==> src/rtl/cpu_pkg.sv <==
`default_nettype none
// ============================================================================
//  Module   : cpu_pkg
//  Brief    : Shared CPU control constants: sequencer state encoding,
//             special opcodes, PC geometry and the instruction opcode field.
//  Revision : 1.0  initial release
// ============================================================================
package cpu_pkg;

    // Program counter geometry
    localparam int PC_W    = 6;
    localparam int PC_STEP = 2;

    // Retired-instruction counter width
    localparam int CNT_W   = 16;

    // Opcode field position within a 32-bit instruction word
    localparam int OPCODE_MSB = 31;
    localparam int OPCODE_LSB = 26;
    localparam int OPCODE_W   = OPCODE_MSB - OPCODE_LSB + 1;

    // Special opcodes understood by the sequencer (decoder/ALU reuse these)
    localparam logic [OPCODE_W-1:0] OP_HALT = 6'b111111;
    localparam logic [OPCODE_W-1:0] OP_BEQZ = 6'b111110;

    // Sequencer state encoding, exported on the debug state port
    typedef enum logic [2:0] {
        ST_IDLE  = 3'd0,
        ST_FETCH = 3'd1,
        ST_EXEC  = 3'd2,
        ST_WB    = 3'd3,
        ST_HALT  = 3'd4
    } state_t;

endpackage : cpu_pkg
`default_nettype wire

==> src/rtl/cpu_sequencer_pc_next.sv <==
`default_nettype none
// ============================================================================
//  Module   : pc_next
//  Brief    : Combinational next-PC selection: sequential increment with
//             natural wrap, or the branch target when a branch is taken.
//  Revision : 1.0  initial release
// ============================================================================
module pc_next #(
    parameter int PC_W    = 6,
    parameter int PC_STEP = 2
) (
    input  logic [PC_W-1:0] pc,
    input  logic [PC_W-1:0] br_target,
    input  logic            take_branch,
    output logic [PC_W-1:0] next_pc
);

    logic [PC_W-1:0] w_inc_pc;

    // Truncation to PC_W bits gives the modulo-2^PC_W wrap (e.g. 62 -> 0)
    assign w_inc_pc = pc + PC_W'(PC_STEP);

    // Select branch target or sequential successor
    always_comb begin
        next_pc = w_inc_pc;
        if (take_branch) begin
            next_pc = br_target;
        end
    end

endmodule : pc_next
`default_nettype wire

==> src/rtl/cpu_sequencer.sv <==
`default_nettype none
// ============================================================================
//  Module   : cpu_sequencer
//  Brief    : Multi-cycle FETCH -> EXEC -> WB control FSM. Owns the program
//             counter, qualifies register write-back, supports free-run,
//             single-step, branch-on-zero and a terminal HALT state.
//  Revision : 1.0  initial release
// ============================================================================
module cpu_sequencer #(
    parameter int          PC_W    = cpu_pkg::PC_W,
    parameter int          PC_STEP = cpu_pkg::PC_STEP,
    parameter logic [5:0]  OP_HALT = cpu_pkg::OP_HALT,
    parameter logic [5:0]  OP_BEQZ = cpu_pkg::OP_BEQZ,
    parameter int          CNT_W   = cpu_pkg::CNT_W
) (
    input  logic             clk,
    input  logic             reset,
    input  logic             run,
    input  logic             step_req,
    output logic             step_ack,
    input  logic [5:0]       opcode,
    input  logic [PC_W-1:0]  br_target,
    input  logic             zero,
    input  logic             dp_reg_write,
    output logic [PC_W-1:0]  pc,
    output logic             wb_en,
    output logic             halted,
    output logic [2:0]       state,
    output logic [CNT_W-1:0] retired
);

    import cpu_pkg::*;

    localparam logic [CNT_W-1:0] C_CNT_MAX = {CNT_W{1'b1}};

    state_t            r_state;
    state_t            w_state_nxt;

    logic [PC_W-1:0]   r_pc;
    logic [PC_W-1:0]   w_next_pc;
    logic [CNT_W-1:0]  r_retired;
    logic              r_step_mode;
    logic              r_step_ack;
    logic              r_halted;
    logic [5:0]        r_opcode_q;
    logic              r_zero_q;
    logic [PC_W-1:0]   r_br_target_q;

    logic              w_enter_step;
    logic              w_latch;
    logic              w_commit;
    logic              w_take_branch;

    // State register
    always_ff @(posedge clk or posedge reset) begin
        if (reset) begin
            r_state <= ST_IDLE;
        end else begin
            r_state <= w_state_nxt;
        end
    end

    // Next-state logic; WB always lasts exactly one cycle
    always_comb begin
        w_state_nxt = r_state;
        case (r_state)
            ST_IDLE: begin
                if (run || step_req) begin
                    w_state_nxt = ST_FETCH;
                end
            end
            ST_FETCH: w_state_nxt = ST_EXEC;
            ST_EXEC: begin
                if (opcode == OP_HALT) begin
                    w_state_nxt = ST_HALT;
                end else begin
                    w_state_nxt = ST_WB;
                end
            end
            ST_WB: begin
                if (run && !r_step_mode) begin
                    w_state_nxt = ST_FETCH;
                end else begin
                    w_state_nxt = ST_IDLE;
                end
            end
            ST_HALT: w_state_nxt = ST_HALT;
            default: w_state_nxt = ST_IDLE;
        endcase
    end

    // Per-state control strobes and the combinational write-back qualifier
    always_comb begin
        w_enter_step = 1'b0;
        w_latch      = 1'b0;
        w_commit     = 1'b0;
        wb_en        = 1'b0;
        case (r_state)
            // run has priority, so a simultaneous step request is not a step
            ST_IDLE:  w_enter_step = !run && step_req;
            ST_EXEC:  w_latch      = 1'b1;
            ST_WB: begin
                w_commit = 1'b1;
                wb_en    = dp_reg_write && (r_opcode_q != OP_BEQZ);
            end
            default: begin
                w_commit = 1'b0;
            end
        endcase
    end

    assign w_take_branch = (r_opcode_q == OP_BEQZ) && r_zero_q;

    pc_next #(
        .PC_W    (PC_W),
        .PC_STEP (PC_STEP)
    ) u_pc_next (
        .pc          (r_pc),
        .br_target   (r_br_target_q),
        .take_branch (w_take_branch),
        .next_pc     (w_next_pc)
    );

    // Datapath-side registers: operand latches, PC, retire counter, flags
    always_ff @(posedge clk or posedge reset) begin
        if (reset) begin
            r_pc          <= '0;
            r_retired     <= '0;
            r_step_mode   <= 1'b0;
            r_step_ack    <= 1'b0;
            r_halted      <= 1'b0;
            r_opcode_q    <= '0;
            r_zero_q      <= 1'b0;
            r_br_target_q <= '0;
        end else begin
            // step_ack is raised on entry to WB so it is high during WB only
            r_step_ack <= 1'b0;
            if (w_enter_step) begin
                r_step_mode <= 1'b1;
            end
            if (w_latch) begin
                r_opcode_q    <= opcode;
                r_zero_q      <= zero;
                r_br_target_q <= br_target;
                if (opcode == OP_HALT) begin
                    r_halted <= 1'b1;
                end else begin
                    r_step_ack <= r_step_mode;
                end
            end
            if (w_commit) begin
                r_pc        <= w_next_pc;
                r_step_mode <= 1'b0;
                if (r_retired != C_CNT_MAX) begin
                    r_retired <= r_retired + CNT_W'(1);
                end
            end
        end
    end

    assign pc       = r_pc;
    assign retired  = r_retired;
    assign step_ack = r_step_ack;
    assign halted   = r_halted;
    assign state    = r_state;

endmodule : cpu_sequencer
`default_nettype wire

==> config.mk <==
export PLATFORM = asap7
export DESIGN_NAME = cpu_sequencer
export DESIGN_NICKNAME = d
export VERILOG_FILES = /design/src/rtl/cpu_pkg.sv /design/src/rtl/cpu_sequencer_pc_next.sv /design/src/rtl/cpu_sequencer.sv
export SDC_FILE = /design/constraint.sdc
export NUM_CORES = 1
export LEC_CHECK = 0
export ABC_AREA = 1
export BUFFER_PORTS_ARGS = -buffer_cell BUFx4_ASAP7_75t_R
export CAP_MARGIN = 5
export CORE_MARGIN = 2
export CORE_UTILIZATION = 60
export CORNER = TC
export CTS_CLUSTER_DIAMETER = 20
export DETAILED_ROUTE_END_ITERATION = 10
export GPL_ROUTABILITY_DRIVEN = 0
export GPL_TIMING_DRIVEN = 0
export MAX_ROUTING_LAYER = M5
export PLACE_DENSITY = 0.88
export REMOVE_ABC_BUFFERS = 1
export SKIP_LAST_GASP = 1
export SLEW_MARGIN = 30
export SYNTH_ARGS = -nofsm -noshare
export SYNTH_HDL_FRONTEND = slang
export SYNTH_SLANG_ARGS = --single-unit
export TNS_END_PERCENT = 20
==> constraint.sdc <==
# times in ps, capacitances in fF
create_clock -name clk -period 580 [get_ports clk]
set_input_delay 87 -clock clk [delete_from_list [all_inputs] [get_ports clk]]
set_output_delay 87 -clock clk [all_outputs]
set_load 1 [all_outputs]
* Yosys cells after proc, flatten, opt, wreduce, memory -nomap -nowiden
Cells that the tools add are included.
Operators by class: add/sub/neg operators 2, eq/ne operators 9, multiplexer cells 13, reduce and logical (&&, ||, !) cells 11
Operator list (number):
- $add A16 B1 Y16 const B | 1
- $ne A16 B16 Y1 const B | 1
- $pmux W3 S5 | 1
- $eq A6 B6 Y1 const B | 2
- $mux W1 | 9
- $add A6 B2 Y6 const B | 1
- $eq A3 B2 Y1 const B | 2
- $mux W3 | 2
- $mux W6 | 1
- $ne A6 B6 Y1 const B | 1
- $logic_and A1 B1 Y1 | 4
- $reduce_and A2 Y1 | 2
- $eq A3 B1 Y1 const B | 1
- $eq A3 B3 Y1 const B | 1
- $logic_not A3 Y1 | 1
- $logic_not A1 Y1 | 2
- $ne A2 B2 Y1 const B | 1
- $reduce_bool A2 Y1 | 1
- $logic_or A1 B1 Y1 | 1
Word-level totals: bits in registers 41, output and inout port bits 28

* Logic depth before layout (Yosys ltp)
Gate-level depths: netlist (run 1).
word-level depth 5, depth in mapped cells 8, gate-level depth less buffers 8

* Modules after synthesis
A second synthesis (run 1) with hierarchy kept.
Unflattened totals: cells, all modules 265, area total of the unflattened synthesis 36.158 um2
Modules (own cells, without submodules):
- cpu_sequencer | times used 1, cells an instance 240, area an instance 33.519 um2, seq. area each 15.542 um2
- pc_next | times used 1, cells an instance 25, area an instance 2.639 um2, seq. area each 0.000 um2

* Least setup slack after synthesis (run 1)
OpenSTA, ideal clock, no wires.
path type register -> register, from register r_retired[1], in the netlist retired[1], to register r_retired[5], in the netlist retired[5], library setup time 28.2 ps, arrival 272.0 ps, data required time 551.8 ps, slack 279.8 ps, cell stages (with the launch flop) 8, path buffers 1, period minus slack after synthesis 300.2 ps, cell sequence DFFASRHQNx1 NOR2x2 NAND2x2 NOR2x2 AOI21x1 BUFx6f NAND2x1 OAI21x1
Between the ends: cells in the longest elaborated chain, start to end 2
RTL lines:
- from (decl) | line cpu_sequencer.sv:41 | logic [CNT_W-1:0] r_retired;
- from (signal assigned) | line cpu_sequencer.sv:155 | r_retired <= r_retired + CNT_W'(1);
- parallel branches: the longest is 2 deep, another holds $add A16 B1 Y16
Several ways; the timed one is not identified. A chain may end at the register's enable or synchronous reset.

* Worst setup path after layout (run 1)
from register r_state[0], in the netlist state[0], to output wb_en
Between the ends: cells in the longest elaborated chain, start to end 2
RTL lines:
- from (decl) | line cpu_sequencer.sv:36 | state_t r_state;
- from (signal assigned) | line cpu_sequencer.sv:59 | r_state <= w_state_nxt;
- $eq A3 B2 Y1 | line cpu_sequencer.sv:98 | case (r_state)
- $mux W1 | line cpu_sequencer.sv:98
- to (decl) | line cpu_sequencer.sv:26 | output logic wb_en,
Every way passes these cells.

==> flow_metrics.env, run 1 <==
export IMPL_arrival_ps=255
export IMPL_synth_cell_types=28
export IMPL_max_cap_viol_count=0
export IMPL_period_needed_ps=341.9
export IMPL_ant_nets=0
export IMPL_grt_pass1_vias=2324
export IMPL_tightest_slew_ps=97.72
export IMPL_worstPathRequired_ps=493
export IMPL_internal_power_uw=226.8
export IMPL_grt_pass1_wl_mm=1.054
export IMPL_power_frac_clock_pct=11.3
export IMPL_path_class="reg -> out"
export IMPL_initial_core_util_pct=62.02
export IMPL_hpwl_um=515.5
export IMPL_synthToLayoutAreaGrowth_pct=25.91
export IMPL_cts_hold_buf=0
export IMPL_syn_mean_instance_area_um2=0.1416
export IMPL_path_clk_slew_ps=37
export IMPL_worstPathMaxFanout=9
export IMPL_sw_frac_of_total_pct=41.78
export IMPL_grt_max_degree=23
export IMPL_p_switching_uw=162.8
export IMPL_clk_path_buf_depth=2
export IMPL_vias_per_cell=5.968
export IMPL_clock_sinks=41
export IMPL_die_area_um2=137.9
export IMPL_drive_gt1_share_pct=29.89
export IMPL_yosysSeqAreaShare_pct=43.23
export IMPL_postCtsSetupRepairBufs=0
export IMPL_finalCritPeriodShare_pct=58.95
export IMPL_dieHeight_um=11.74
export IMPL_rr_startpoint="state[2]"
export IMPL_synth_yosys_warnings=1
export IMPL_syn_inst=254
export IMPL_endpoint_kind="primary output"
export IMPL_grt_usage_pct=7.558
export IMPL_setup_tns_ps=0
export IMPL_startpoint_type="register"
export IMPL_slew_headroom_pct=69.46
export IMPL_insertedDiodeCount=0
export IMPL_ir_drop_v=0.002202
export IMPL_nFillCells=316
export IMPL_rows=28
export IMPL_layout_commonest_cell="NAND2x1"
export IMPL_clockRootBuffer="BUFx2"
export IMPL_vias=2411
export IMPL_rsz0062_at_grt="false"
export IMPL_setup_viol=0
export IMPL_p_leak_nw=33.45
export IMPL_die_w_um=11.74
export IMPL_skew_ps=6.208
export IMPL_final_cell_mix="NAND2x1, BUFx4, DFFASRHQNx1, TIEHIx1, NOR2x1"
export IMPL_overflow=0
export IMPL_m3_usage_pct=12.20
export IMPL_drt_iter0_markers=86
export IMPL_clock_fmax_ghz=2.925
export IMPL_post_place_ws_ps=261.3
export IMPL_drtPass1Iterations=3
export IMPL_powerDensity_nw_per_um2=8606
export IMPL_syn_area_um2=35.95
export IMPL_grt_use_m2_pct=11.68
export IMPL_num_io_pins=46
export IMPL_cts_resized=0
export IMPL_use_m4_pct=2.411
export IMPL_multi_input_area_um2=18.21
export IMPL_synth_seq_cells=41
export IMPL_drc_errors=0
export IMPL_min_path_type="in -> async"
export IMPL_slew_violations=0
export IMPL_clock_latency_ps=54
export IMPL_core_area_um2=57.97
export IMPL_io_buffer_count=45
export IMPL_cts_tree="built"
export IMPL_startpoint="state[0]"
export IMPL_grt_busiest_layer="M3"
export IMPL_hold_viol=0
export IMPL_power_frac_seq_pct=36.2
export IMPL_total_power_uw=389.6
export IMPL_fin_ws_ps=238.1
export IMPL_totalWireLength_um=623
export IMPL_numCtsBuffers=5
export IMPL_fin_nets=366
export IMPL_status="finished clean"
export IMPL_pwr_share_comb_pct=52.5
export IMPL_avgRoutedWirePerCell_um=1.542
export IMPL_regArea_um2=15.54
export IMPL_h_tree_depth=2
[metal layers]
layer,wire length [um],up-vias
M2,219,1316
M7,0,-
M3,318,124
M4,55,34
M1,-,937
M6,0,0
M5,29,0
[kinds of logic (layout without fill, tap and decap cells)]
logic type	Yosys count	in the layout	synth area share, %
other	1	41	0.1217
xor gates and xnor gates	14	14	6.245
buffers and inverters	40	94	6.002
AOI/OAI and AO/OA	49	49	15.17
and+or+nand+nor	109	109	29.24
DFF	41	41	43.23
[path summary, 6_finish.rpt]
path / cells past startpoint / to / slack [ps]
max reg2reg: 9 / retired[10] / 257
max in group asynchronous: 4 / retired[12] / 465
min: 2 / state[2] / 35
min reg2reg: 1 / pc[0] / 56
max: 5 / wb_en / 238
min in group clk: 2 / r_br_target_q[1] / 53
[Yosys cell counts (all sizes together)]
cell type / count / area (um^2)
NAND3: 4 / 0.6415
AND4: 2 / 0.2041
AO21: 4 / 0.3499
AOI22: 1 / 0.1458
OR3: 3 / 0.2624
BUF: 4 / 0.3645
XNOR2: 1 / 0.1604
INV: 36 / 1.793
NOR3: 5 / 0.8019
NOR2: 38 / 3.499
AOI21: 8 / 0.9331
NAND2: 49 / 4.403
DFFASRHQN: 41 / 15.54
AOI211: 1 / 0.1750
AND3: 4 / 0.3499
XOR2: 13 / 2.085
TIEHI: 1 / 0.04374
AND2: 3 / 0.2624
OAI21: 19 / 2.216
OA21: 16 / 1.633
OR2: 1 / 0.08748
[final cells by class]
class                      count  area share [%]
tie                           41           3.961
clock buffer                   6           1.256
multi-input combinational    172           40.23
clock inverter                 1          0.1610
timing repair buffer          51           12.46
tap                           56           3.607
sequential                    41           34.33
inverter                      36           3.994
[power groups by stage]
stage / Clock (mW) / Combinational (mW) / Sequential (mW)
after floorplan: 0 / 0.155 / 0.141
after global placement: 0 / 0.193 / 0.144
after detailed placement: 0 / 0.206 / 0.144
after CTS: 0.0444 / 0.207 / 0.141
after global routing: 0.0467 / 0.215 / 0.143
final: 0.0438 / 0.205 / 0.141
[registers in the layout, indices dropped and copies added (netlist names)]
signal,flops
retired,16
pc,6
r_br_target_q,6
r_opcode_q,6
state,3
halted,1
r_step_mode,1
r_zero_q,1
step_ack,1
[critical path: stages, from the launching register on]
cell         delay, ps
DFFASRHQNx1         78
INVx4               17
NAND2x2             14
NOR2x2              35
AND3x1              31
BUFx4               24
[per-stage QoR]
stage / util, % / hold slack, ps / instance area [um^2] / std cells
floorplan: - / 53.82 / 37.34 / 290
global placement: 75.15 / 56.39 / 43.57 / 391
detailed placement: 76.99 / 58.02 / 44.63 / 397
CTS: 78.09 / 33.30 / 45.27 / 404
global route: 78.09 / 30.49 / 45.27 / 404
finish: 78.09 / 34.52 / 45.27 / 404
No activity file was read; power rests on OpenSTA's default activity.
==> run 2, diff against run 1 <==
--- a/config.mk
+++ b/config.mk
@@ -9,14 +9,14 @@
 export BUFFER_PORTS_ARGS = -buffer_cell BUFx4_ASAP7_75t_R
 export CAP_MARGIN = 5
 export CORE_MARGIN = 2
-export CORE_UTILIZATION = 60
+export CORE_UTILIZATION = 57
 export CORNER = TC
 export CTS_CLUSTER_DIAMETER = 20
 export DETAILED_ROUTE_END_ITERATION = 10
 export GPL_ROUTABILITY_DRIVEN = 0
 export GPL_TIMING_DRIVEN = 0
 export MAX_ROUTING_LAYER = M5
-export PLACE_DENSITY = 0.88
+export PLACE_DENSITY = 0.85
 export REMOVE_ABC_BUFFERS = 1
 export SKIP_LAST_GASP = 1
 export SLEW_MARGIN = 30
==> constraint.sdc (replaced) <==
# times in ps, capacitances in fF
create_clock -name clk -period 320 [get_ports clk]
set_input_delay 48 -clock clk [delete_from_list [all_inputs] [get_ports clk]]
set_output_delay 48 -clock clk [all_outputs]
set_load 1 [all_outputs]
==> flow_metrics.env, run 2 (synthesized netlist as in run 1, its figures left out) <==
export IMPL_status="finished clean"
export IMPL_grt_max_degree=21
export IMPL_slew_violations=0
export IMPL_ir_drop_v=0.004351
export IMPL_synthToLayoutAreaGrowth_pct=28.67
export IMPL_overflow=0
export IMPL_cts_resized=0
export IMPL_insertedDiodeCount=0
export IMPL_powerDensity_nw_per_um2=15970
export IMPL_p_leak_nw=34.97
export IMPL_drt_iter0_markers=70
export IMPL_largest_reg_flops=16
export IMPL_core_area_um2=59.60
export IMPL_arrival_ps=345
export IMPL_r2r_slack_ps=12
export IMPL_worstPathRequired_ps=357
export IMPL_fin_nets=376
export IMPL_num_io_pins=46
export IMPL_finalCritPeriodShare_pct=96.11
export IMPL_crit_chain="NOR2x2 -> NAND2x2 -> NOR2x2 -> AOI21x1 -> BUFx6f -> BUFx6f -> INVx5 -> OAI21x1"
export IMPL_regArea_um2=15.54
export IMPL_total_power_uw=739.0
export IMPL_clock_sinks=41
export IMPL_cp_num_buf_inv=3
export IMPL_ant_nets=0
export IMPL_tightest_slew_ps=100.6
export IMPL_rsz0062_at_grt="false"
export IMPL_cp_top_family="simple AND/OR/NAND/NOR gates"
export IMPL_clock_fmax_ghz=3.251
export IMPL_endpoint_kind="register"
export IMPL_min_path_type="in -> reg"
export IMPL_dieHeight_um=11.94
export IMPL_initial_core_util_pct=60.32
export IMPL_vias_per_cell=5.757
export IMPL_vias=2389
export IMPL_final_util_pct=77.62
export IMPL_cts_tree="built"
export IMPL_avgRoutedWirePerCell_um=1.537
export IMPL_setup_viol=0
export IMPL_hold_viol=0
export IMPL_worstPathMaxFanout=10
export IMPL_reg2reg_depth=8
export IMPL_period_needed_ps=307.6
export IMPL_grt_pass1_vias=2288
export IMPL_setup_tns_ps=0
export IMPL_critPathSlowestCell="DFFASRHQNx1"
export IMPL_drive_gt1_share_pct=32.03
export IMPL_hold_end="r_br_target_q[4]"
export IMPL_clockRootBuffer="BUFx2"
export IMPL_min_path_cells=2
export IMPL_h_tree_depth=2
export IMPL_drtPass1Iterations=4
export IMPL_totalWireLength_um=638
export IMPL_layout_commonest_cell="NAND2x1"
export IMPL_max_cap_viol_count=0
export IMPL_rr_startpoint="retired[0]"
export IMPL_post_place_ws_ps=9.696
export IMPL_nFillCells=303
export IMPL_path_clk_slew_ps=43
export IMPL_multi_input_area_um2=18.21
export IMPL_worstHoldStart="br_target[4]"
export IMPL_drc_errors=0
export IMPL_rows=28
export IMPL_fin_ws_ps=12.45
export IMPL_cp_depth=8
export IMPL_grt_usage_pct=7.508
export IMPL_numCtsBuffers=5
export IMPL_critPathMaxStageDelay_ps=79
export IMPL_holdWs_ps=13.03
export IMPL_slew_headroom_pct=68.56
export IMPL_die_area_um2=142.6
export IMPL_die_w_um=11.94
export IMPL_final_cell_mix="NAND2x1, BUFx4, DFFASRHQNx1, TIEHIx1, NOR2x1"
export IMPL_startpoint_type="register"
export IMPL_clk_path_buf_depth=2
export IMPL_hpwl_um=519
export IMPL_r2r_end="retired[13]"
export IMPL_grt_pass1_wl_mm=1.073
export IMPL_clock_latency_ps=56
export IMPL_skew_ps=5.932
export IMPL_io_buffer_count=45
export IMPL_path_class="reg -> reg"
run 2: stage by stage:
| step | instances | instance area, um^2 |
|---|---|---|
| after detailed placement | 398 | 44.72 |
| after CTS | 407 | 45.56 |
| after global placement | 391 | 43.57 |
| after floorplan | 290 | 37.34 |
| after global routing | 415 | 46.26 |
| final | 415 | 46.26 |
run 2: area by class of cell:
cell class / instances / area share [%]
Multi-Input combinational cell: 172 / 39.36
Sequential cell: 41 / 33.60
Timing Repair Buffer: 61 / 14.06
Inverter: 36 / 3.908
Tie cell: 41 / 3.876
Tap cell: 56 / 3.530
Clock buffer: 6 / 1.229
Clock inverter: 2 / 0.4412
run 2: worst reg2reg max path, stage delays in order, from the launching register on:
cell and delay [ps]:
DFFASRHQNx1 79, NOR2x2 30, NAND2x2 35, NOR2x2 25, AOI21x1 26, BUFx6f 30
BUFx6f 29, INVx5 17, OAI21x1 18
run 2: report_power, final:
group,internal (mW),switching [mW]
clock,0.0329,0.0552
combinational,0.193,0.204
sequential,0.205,0.0494
run 2: worst max-delay path by stage:
stage	startpoint	endpoint	slack, ps
2_1_floorplan	retired[1]	retired[11]	-11
3_3_place_gp	retired[1]	retired[11]	-38
3_5_place_dp	retired[1]	retired[13]	10
4_1_cts	retired[1]	retired[13]	5
5_1_grt	retired[0]	retired[11]	0.05
6_report	retired[0]	retired[13]	12
run 2: per-layer routing:
| layer | wire, um | track usage (%) |
|---|---|---|
| M7 | 0 | - |
| M5 | 34 | 1.878 |
| M4 | 53 | 1.943 |
| M6 | 0 | - |
| M3 | 308 | 11.47 |
| M2 | 243 | 12.79 |
run 2: repair_timing:
action | CTS | global route
endpoints found under the hold margin | 7 | 0
setup endpoints to repair | 0 | 6
hold buffers | 1 | 0
setup buffers | 0 | 8
==> run 3, diff against run 2 <==
==> constraint.sdc (replaced) <==
# times in ps, capacitances in fF
create_clock -name clk -period 350 [get_ports clk]
set_input_delay 52.5 -clock clk [delete_from_list [all_inputs] [get_ports clk]]
set_output_delay 52.5 -clock clk [all_outputs]
set_load 1 [all_outputs]
==> flow_metrics.env, run 3 (synthesized netlist as in run 1, its figures left out) <==
export IMPL_r2r_slack_ps=32
export IMPL_hpwl_um=519
export IMPL_drt_iter0_markers=76
export IMPL_clockRootBuffer="BUFx2"
export IMPL_insertedDiodeCount=0
export IMPL_slew_violations=0
export IMPL_h_tree_depth=2
export IMPL_design_area_um2=45.49
export IMPL_grt_usage_pct=7.495
export IMPL_final_util_pct=76.32
export IMPL_max_cap_viol_count=0
export IMPL_clk_path_buf_depth=2
export IMPL_layout_commonest_cell="NAND2x1"
export IMPL_totalWireLength_um=631
export IMPL_min_path_type="in -> async"
export IMPL_core_area_um2=59.60
export IMPL_final_cell_mix="NAND2x1, BUFx4, DFFASRHQNx1, TIEHIx1, NOR2x1"
export IMPL_period_needed_ps=318.4
export IMPL_postCtsSetupRepairBufs=0
export IMPL_ant_nets=0
export IMPL_synthToLayoutAreaGrowth_pct=26.52
export IMPL_rr_startpoint="retired[1]"
export IMPL_numCtsBuffers=5
export IMPL_largest_reg_flops=16
export IMPL_post_place_ws_ps=39.70
export IMPL_total_power_uw=659.8
export IMPL_path_clk_slew_ps=42
export IMPL_num_io_pins=46
export IMPL_grt_pass1_wl_mm=1.071
export IMPL_worstPathMaxFanout=10
export IMPL_clock_sinks=41
export IMPL_drtPass1Iterations=4
export IMPL_finalCritPeriodShare_pct=90.97
export IMPL_status="finished clean"
export IMPL_die_area_um2=142.6
export IMPL_p_leak_nw=33.80
export IMPL_rows=28
export IMPL_drive_gt1_share_pct=30.29
export IMPL_drc_errors=0
export IMPL_path_class="reg -> reg"
export IMPL_cts_tree="built"
export IMPL_endpoint_kind="register"
export IMPL_io_buffer_count=45
export IMPL_startpoint_type="register"
export IMPL_avgRoutedWirePerCell_um=1.554
export IMPL_initial_core_util_pct=60.32
export IMPL_layoutNonFillerInstCount=406
export IMPL_die_w_um=11.94
export IMPL_reg2reg_depth=8
export IMPL_dieHeight_um=11.94
export IMPL_clock_fmax_ghz=3.141
export IMPL_fin_nets=367
export IMPL_hold_viol=0
export IMPL_placedCellCount=398
export IMPL_fin_ws_ps=31.59
export IMPL_worstPathRequired_ps=388
export IMPL_setup_viol=0
export IMPL_slew_headroom_pct=68.20
export IMPL_vias_per_cell=5.813
export IMPL_setup_tns_ps=0
export IMPL_r2r_end="retired[13]"
export IMPL_overflow=0
export IMPL_holdWs_ps=4.117
export IMPL_ir_drop_v=0.003851
export IMPL_cts_resized=0
export IMPL_skew_ps=6.073
export IMPL_powerDensity_nw_per_um2=14500
export IMPL_rsz0062_at_grt="false"
export IMPL_grt_pass1_vias=2286
export IMPL_tightest_slew_ps=101.8
export IMPL_vias=2360
export IMPL_arrival_ps=356
export IMPL_grt_max_degree=21
export IMPL_placedInstanceArea_um2=44.72
export IMPL_cts_hold_buf=0
export IMPL_clock_latency_ps=56
==> run 3: cell count changes in the layout (fill, tap and decap cells not counted) <==
cell,previous run,this run
BUFx3,8,0
BUFx2,6,5
==> run 3: final cells by class <==
| cell class | count | area [um^2] |
|---|---|---|
| clock buffers | 6 | 0.5686 |
| clock inverters | 2 | 0.2041 |
| fillers | 312 | 14.11 |
| inverters | 36 | 1.808 |
| multi-input cells | 172 | 18.21 |
| flip-flops and latches | 41 | 15.54 |
| tie cells | 41 | 1.793 |
| well taps | 56 | 1.633 |
| repair buffers | 52 | 5.730 |
==> run 3: power breakdown <==
part           internal (mW)  total (mW)  switching, mW  leakage, nW
registers              0.187       0.234         0.0466         6.93
logic                  0.164       0.345          0.181         26.0
clock network         0.0301      0.0806         0.0505        0.904
==> run 3: worst max path at each step <==
stage             endpoint  depth (start not counted)  slack (ps)  startpoint
5_1_grt        retired[11]                          8          20  retired[1]
2_1_floorplan  retired[11]                          6          19  retired[1]
6_report       retired[13]                          8          32  retired[1]
3_3_place_gp   retired[11]                          6          -8  retired[1]
3_5_place_dp   retired[13]                          8          40  retired[1]
4_1_cts        retired[13]                          8          35  retired[1]
==> run 3: critical path: stages (launching register included) <==
cell and delay, ps:
DFFASRHQNx1 86, NOR2x2 31, NAND2x2 37, NOR2x2 24
AOI21x1 26, BUFx6f 30, BUFx6f 26, INVx5 16
OAI21x1 16
==> run 3: routing by layer <==
metal	wire, um	vias up	track usage [%]
M7	0	-	-
M5	33	0	1.878
M3	301	114	11.47
M1	-	940	-
M6	0	0	-
M2	244	1275	12.82
M4	51	31	1.857
